[config.mk]
export PLATFORM = asap7
export DESIGN_NAME = tinycpu_trace
export DESIGN_NICKNAME = d
export VERILOG_FILES = /design/src/rtl/tinycpu_trace.sv
export SDC_FILE = /design/constraint.sdc
export NUM_CORES = 1
export LEC_CHECK = 0
export ABC_AREA = 1
export BUFFER_PORTS_ARGS = -buffer_cell BUFx2_ASAP7_75t_R
export CAP_MARGIN = 25
export CORE_ASPECT_RATIO = 1.4
export CORE_MARGIN = 2.5
export CORE_UTILIZATION = 50
export CORNER = BC
export DETAILED_ROUTE_END_ITERATION = 12
export GPL_TIMING_DRIVEN = 0
export PLACE_DENSITY_LB_ADDON = 0.05
export SETUP_SLACK_MARGIN = 30.0
export SLEW_MARGIN = 20
export SYNTH_ARGS = -nofsm -noshare
export SYNTH_HDL_FRONTEND = slang
export SYNTH_SLANG_ARGS = --single-unit
export TNS_END_PERCENT = 50
[constraint.sdc]
# times in ps, capacitances in fF
create_clock -name clk -period 270 [get_ports clk]
set_input_delay 27 -clock clk [delete_from_list [all_inputs] [get_ports clk]]
set_output_delay 27 -clock clk [all_outputs]
set_load 2 [all_outputs]
[src/rtl/tinycpu_trace.sv]
// Trace FIFO that snapshots CPU registers at instruction boundaries
// and halts capture once a forever loop is detected.
module tinycpu_trace #(
  parameter int         DEPTH   = 8,
  parameter logic [1:0] LOOP_OP = 2'b11
) (
  input  logic        clk,
  input  logic        reset,
  input  logic        cpu_idle,
  input  logic        cpu_exec,
  input  logic [1:0]  cpu_op,
  input  logic [7:0]  cpu_ra,
  input  logic [7:0]  cpu_rb,
  input  logic [7:0]  cpu_rm,
  input  logic [7:0]  cpu_rp,
  input  logic        trace_ready,
  output logic        trace_valid,
  output logic [31:0] trace_data,
  output logic [4:0]  trace_level,
  output logic        overflow,
  output logic [7:0]  drop_cnt,
  output logic        halt,
  output logic        done
);

  localparam int AW = (DEPTH > 1) ? $clog2(DEPTH) : 1;

  typedef enum logic [1:0] {
    RUN   = 2'd0,
    DRAIN = 2'd1,
    DONE  = 2'd2
  } state_t;

  state_t          state;
  state_t          state_nxt;
  logic [31:0]     mem [DEPTH];
  logic [AW-1:0]   wptr;
  logic [AW-1:0]   rptr;
  logic [4:0]      level;
  logic [4:0]      level_nxt;
  logic [7:0]      rp_m1;
  logic            push_req;
  logic            push_ok;
  logic            pop;
  logic            drop;
  logic            full;
  logic            detect;

  assign rp_m1    = cpu_rp - 8'd1;
  assign detect   = cpu_exec & (cpu_op == LOOP_OP) & (rp_m1 == cpu_rm);
  assign push_req = cpu_idle & ~halt;
  assign full     = (level == 5'(DEPTH));
  assign pop      = trace_valid & trace_ready;
  assign push_ok  = push_req & (~full | pop);
  assign drop     = push_req & full & ~pop;

  assign level_nxt = level + {4'd0, push_ok} - {4'd0, pop};

  assign trace_valid = (level != 5'd0);
  assign trace_level = level;
  // Gating keeps the head at zero while empty, since storage is not reset.
  assign trace_data  = trace_valid ? mem[rptr] : 32'd0;

  always_ff @(posedge clk) begin
    if (reset && push_ok)
      mem[wptr] <= {cpu_ra, cpu_rb, cpu_rm, cpu_rp};
  end

  always_ff @(posedge clk) begin
    if (!reset) begin
      wptr     <= '0;
      rptr     <= '0;
      level    <= 5'd0;
      overflow <= 1'b0;
      drop_cnt <= 8'd0;
    end else begin
      if (push_ok)
        wptr <= wptr + AW'(1);
      if (pop)
        rptr <= rptr + AW'(1);
      level <= level_nxt;
      if (drop) begin
        overflow <= 1'b1;
        if (drop_cnt != 8'hff)
          drop_cnt <= drop_cnt + 8'd1;
      end
    end
  end

  always_ff @(posedge clk) begin
    if (!reset)
      state <= RUN;
    else
      state <= state_nxt;
  end

  always_comb begin
    state_nxt = state;
    unique case (state)
      RUN: begin
        if (detect)
          state_nxt = (level_nxt == 5'd0) ? DONE : DRAIN;
      end
      DRAIN: begin
        if (level_nxt == 5'd0)
          state_nxt = DONE;
      end
      DONE: state_nxt = DONE;
      default: state_nxt = RUN;
    endcase
  end

  always_comb begin
    halt = 1'b0;
    done = 1'b0;
    unique case (state)
      RUN: begin
        halt = 1'b0;
        done = 1'b0;
      end
      DRAIN: begin
        halt = 1'b1;
        done = 1'b0;
      end
      DONE: begin
        halt = 1'b1;
        done = 1'b1;
      end
      default: begin
        halt = 1'b0;
        done = 1'b0;
      end
    endcase
  end

endmodule

# Word level (Yosys, flattened, before mapping)
# Memory sizes are Yosys's and may differ from the RTL's. A register that Yosys moved wholly into a read port is not among the register bits.
# Cells that the tools add are included.
# W data, S select, Z words.
# totals
ff_bits,22
in_bits,39
n_memories,1
ramBits,256
# memory_table
memory,depth,word_bits,read_ports,rd_clocked_by_memory_dff,write_ports,line,source
mem,8,32,1,1,1,36,logic [31:0] mem [DEPTH];
# op_classes
reduce_logical,7
bitwise_logic,11
n_eq_ne,8
addsub,6
n_mux,11
# ops
cell,n
$mux W32,1
$add A8 B1 Y8 const B,1
$eq A8 B8 Y1,1
$ne A8 B8 Y1 const B,1
$sub A8 B1 Y8 const B,1
$and A1 B1 Y1,7
$add A3 B1 Y3 const B,2
$mux W2,3
$mux W3,2
$pmux W2 S3,1
$add A5 B1 Y5,1
$eq A5 B4 Y1 const B,1
$logic_not A5 Y1,1
$reduce_bool A5 Y1,1
$sub A5 B1 Y5,1
$eq A2 B2 Y1 const B,2
$mux W1,4
$ne A2 B2 Y1 const B,2
$reduce_and A2 Y1,2
$not A1 Y1,3
$eq A2 B1 Y1 const B,1
$logic_not A2 Y1,1
$reduce_or A2 Y1,1
$logic_and A1 B1 Y1,1
$or A1 B1 Y1,1

# Logic depth before layout (Yosys ltp)
# logic_depth
ltp_word,12
mapped_depth,14
ltp_nobuf,13

# Worst setup path before layout
# Ideal clock, no wire load.
# synth_path
path_type,reg-to-reg
startpoint,"register level[2], in the netlist trace_level[2]"
endpoint,register state[1]
setup_time_ps,15.1
arrival_time_ps,254.2
required_ps,254.9
synth_period_minus_slack_ps,269.3
path_buffers,0
setup_slack_ps,0.7
path_stages_with_launch,13
cell_sequence,DFFHQNx1 -> AND2x2 -> INVx2 -> OAI21x1 -> NOR2x2 -> OAI21x1 -> FAx1 -> INVx1 -> AND2x2 -> NAND2x1 -> AOI21x1 -> NAND3x1 -> AOI21x1
# synth_between
elab_chain_cells,10
elab_cells_between_ends,14
# synth_lines
item,line,source
"start, declared",39,logic [4:0] level;
"start signal, assigned",81,level <= level_nxt;
$reduce_bool A5 Y1 / $eq A5 B4 Y1 (equally long branches),"59, 52",
$and A1 B1 Y1 / $not A1 Y1 (equally long branches),"53, 54",
$or A1 B1 Y1,54,assign push_ok = push_req & (~full | pop);
$and A1 B1 Y1,54,
$add A5 B1 Y5,57,"assign level_nxt = level + {4'd0, push_ok} - {4'd0, pop};"
$sub A5 B1 Y5 (*),57,
net level_nxt[1],40,logic [4:0] level_nxt;
$logic_not A5 Y1 (*),"102, 105",
$mux W2,102,state_nxt = (level_nxt == 5'd0) ? DONE : DRAIN;
$mux W2,101,if (detect)
$pmux W2 S3,99,unique case (state)
"end signal, assigned",94,state <= state_nxt;
"end, declared",34,state_t state;
# Mark *: on every way through the listed nets, which the timed path passes. The rest lies on a longest branch. The select of a mux whose other input is x is not followed.
# A chain may end at the register's enable or synchronous reset.

==> results.json <==
{
  "ir_worst_vdd_v": 0.0183,
  "drt_iter0_drc": 220,
  "fillers": 2062,
  "power.density_nw_per_um2": 29200,
  "num_io_pins": 88,
  "p_leak_nw": 163,
  "slew_headroom_pct": 82.8,
  "synthTopCellsByArea": "DFFHQNx1 (43%), AO21x1 (15%), OA21x2 (14%)",
  "yosys_warnings": 1,
  "hold_viol": 0,
  "cp.required_ps": 243,
  "m4_usage_pct": 2.17,
  "period_needed_ps": 272,
  "critPathSlowestCell": "DFFHQNx1",
  "numCtsBuffers": 15,
  "failed_checks": "setup timing",
  "finalPower_mw": 6.53,
  "grt_max_degree": 26,
  "arrival_ps": 245,
  "stdcell_count": 1845,
  "tns_ps": -5.15,
  "yosys.area.top_type": "DFFHQNx1",
  "dpl_cell_area_um2": 203,
  "final_common_cell": "AO21x1",
  "dr.pass1.iters": 4,
  "worstSetupPathType": "reg2out",
  "fin_ws_ps": -2.05,
  "timing.hold.worst.class": "in2reg",
  "synth_cells": 1453,
  "syn_nets": 1493,
  "rsz0062_at_grt": "true",
  "cp_max_fo": 10,
  "fmax_ghz": 3.68,
  "core_area_um2": 379,
  "drc": 0,
  "syn-cell-area_um2": 192,
  "overflow": 0,
  "start_util_pct": 50.7,
  "clk_latency_ps": 65,
  "dpl.cell_count": 1697,
  "crit_path_frequent_cell": "AO21x1",
  "cts.clk_slew.worst_paths_ps": 15,
  "viasPerCell": 7.33,
  "holdCritStartpoint": "reset",
  "stdcell_area_um2": 223,
  "preCtsSetupSlack_ps": -12.9,
  "vias": 13500,
  "grt_util_m3_pct": 20.3,
  "fin_skew_ps": 6.11,
  "routedWlPerCell_um": 2.59,
  "critical_path.endpoint_type": "output pin",
  "reg2reg_to": "state[1]$_SDFFE_PN0P_",
  "die_h_um": 28.2,
  "drive_gt1_share_pct": 40.8,
  "clockBufferDepth": 3,
  "slew_violations": 0,
  "drtAntennaViolNets": 0,
  "crit_chain": "INVx2 -> BUFx6f -> BUFx12f -> AO21x1 -> AO21x1 -> AO21x1 -> AOI21x1 -> BUFx3",
  "crit_path_max_incr_delay_ps": 47,
  "critPathCapture": "trace_data[7]",
  "cts_max_level": 1,
  "busiest_layer": "M2",
  "r2r-start": "state[1]$_SDFFE_PN0P_",
  "grt_use_m2_pct": 20.4,
  "n_antenna_cell": 0,
  "final_cell_mix": "AO21x1 (325), DFFHQNx1 (276), OA21x2 (267)",
  "worst_slew_pin_slew_ps": 54.9,
  "synth_top_area_share_pct": 42.6,
  "gp_congestion": 0.565,
  "cts_tree": "done",
  "root_buffer": "BUFx8",
  "nets": 1707,
  "wl_um": 4770,
  "place_hpwl_um": 3240,
  "grt_pass1_vias": 12600,
  "m4_length_um": 381,
  "yosysSeqAreaShare_pct": 42.6,
  "syn_area_per_cell_um2": 0.132,
  "grtUsageTotal_pct": 9.23,
  "area_growth_pct": 16.2,
  "setup_violations": 6,
  "portBuffers": 74,
  "post-route-period-util_pct": 101,
  "die_x_um": 21.6,
  "reg2regPathDepth": 12,
  "status": "finished with violations",
  "grt_pass1_wl_um": 7120,
  "clock-sinks": 281,
  "cap_violations": 0,
  "fp-row-count": 85,
  "wl_m3_um": 2470,
  "startpoint_type": "flop",
  "die_area_um2": 609,
  "ys_types": 28,
  "reg2reg_slack_ps": 21,
  "wl_m2_um": 1830,
  "synth-seq-cells": 281
}
[power by group]
| group | switching (mW) | internal (mW) | leakage, nW |
|---|---|---|---|
| registers | 0.287 | 2.25 | 38.1 |
| clock network | 0.552 | 0.581 | 5.62 |
| logic | 1.30 | 1.57 | 119 |
| total | 2.14 | 4.40 | 163 |
[kinds of logic after synthesis]
family | Yosys count | synth area share [%]
AOI/OAI and AO/OA | 647 | 32.3
and+or+nand+nor | 348 | 16.5
DFF | 281 | 42.6
buffers and inverters | 162 | 7.28
xor gates and xnor gates | 14 | 1.17
adders and majority gates | 1 | 0.106
[layer usage]
layer	share of wire, %	vias up
M1	-	5299
M2	38	7620
M3	52	549
M4	8.0	64
M5	2.0	0
M6	0	0
M7	0	-
[what timing repair did]
action                                 4_1_cts  5_1_grt
setup buffers                               41        5
setup endpoints to repair                  266      138
gates resized for setup                     96       48
pin swaps                                   20        7
gates cloned                                 4        3
hold buffers                                69        1
endpoints found under the hold margin      235        2
[critical path, delay by kind of cell (launching register included)]
| family | cells | cell delay (ps) |
|---|---|---|
| DFF | 1 | 47 |
| AOI/OAI and AO/OA | 4 | 63 |
| buffers and inverters | 4 | 63 |
[registers in the layout (all words and copies together) (netlist names), named ones only]
register	count
mem	256
drop_cnt	8
trace_level	5
rptr	3
wptr	3
state	2
overflow	1
[worst min-delay path by stage]
stage | endpoint | cells after the start
after floorplan | mem[3][23]$_DFFE_PP_ | 1
after global placement | drop_cnt[7]$_SDFFE_PN0P_ | 1
after detailed placement | drop_cnt[7]$_SDFFE_PN0P_ | 1
after CTS | mem[7][7]$_DFFE_PP_ | 3
after global routing | state[0]$_SDFFE_PN0P_ | 5
final | state[0]$_SDFFE_PN0P_ | 5
[per-stage QoR]
stage                     hold slack, ps  util [%]
after floorplan                     32.6         -
after global routing                1.13      58.9
after CTS                         0.0854      58.1
final                               3.29      58.9
after global placement              36.3      53.5
after detailed placement            36.6      53.5
[Yosys cell counts, drive strengths merged]
cell type	instances
OAI21	7
AOI211	1
NAND3	3
XNOR2	1
NOR3	3
AND4	1
AND3	9
AO21	325
XOR2	13
NAND2	289
OA21	267
AOI21	47
NOR2	32
FA	1
BUF	120
OR4	3
INV	42
DFFHQN	281
AND2	8
[cell type report]
type                       instances  area, µm²  share of cell area (%)
buffer                           120       13.8                    6.18
clock buffer                      24       5.69                    2.54
clock inverter                     1      0.146                  0.0652
inverter                          42       1.98                   0.887
multi-input combinational       1010       98.1                    43.9
sequential                       281       82.0                    36.7
tap                              170       4.96                    2.22
timing repair buffer             197       16.8                    7.50
Power figures use the tool's default switching activity.
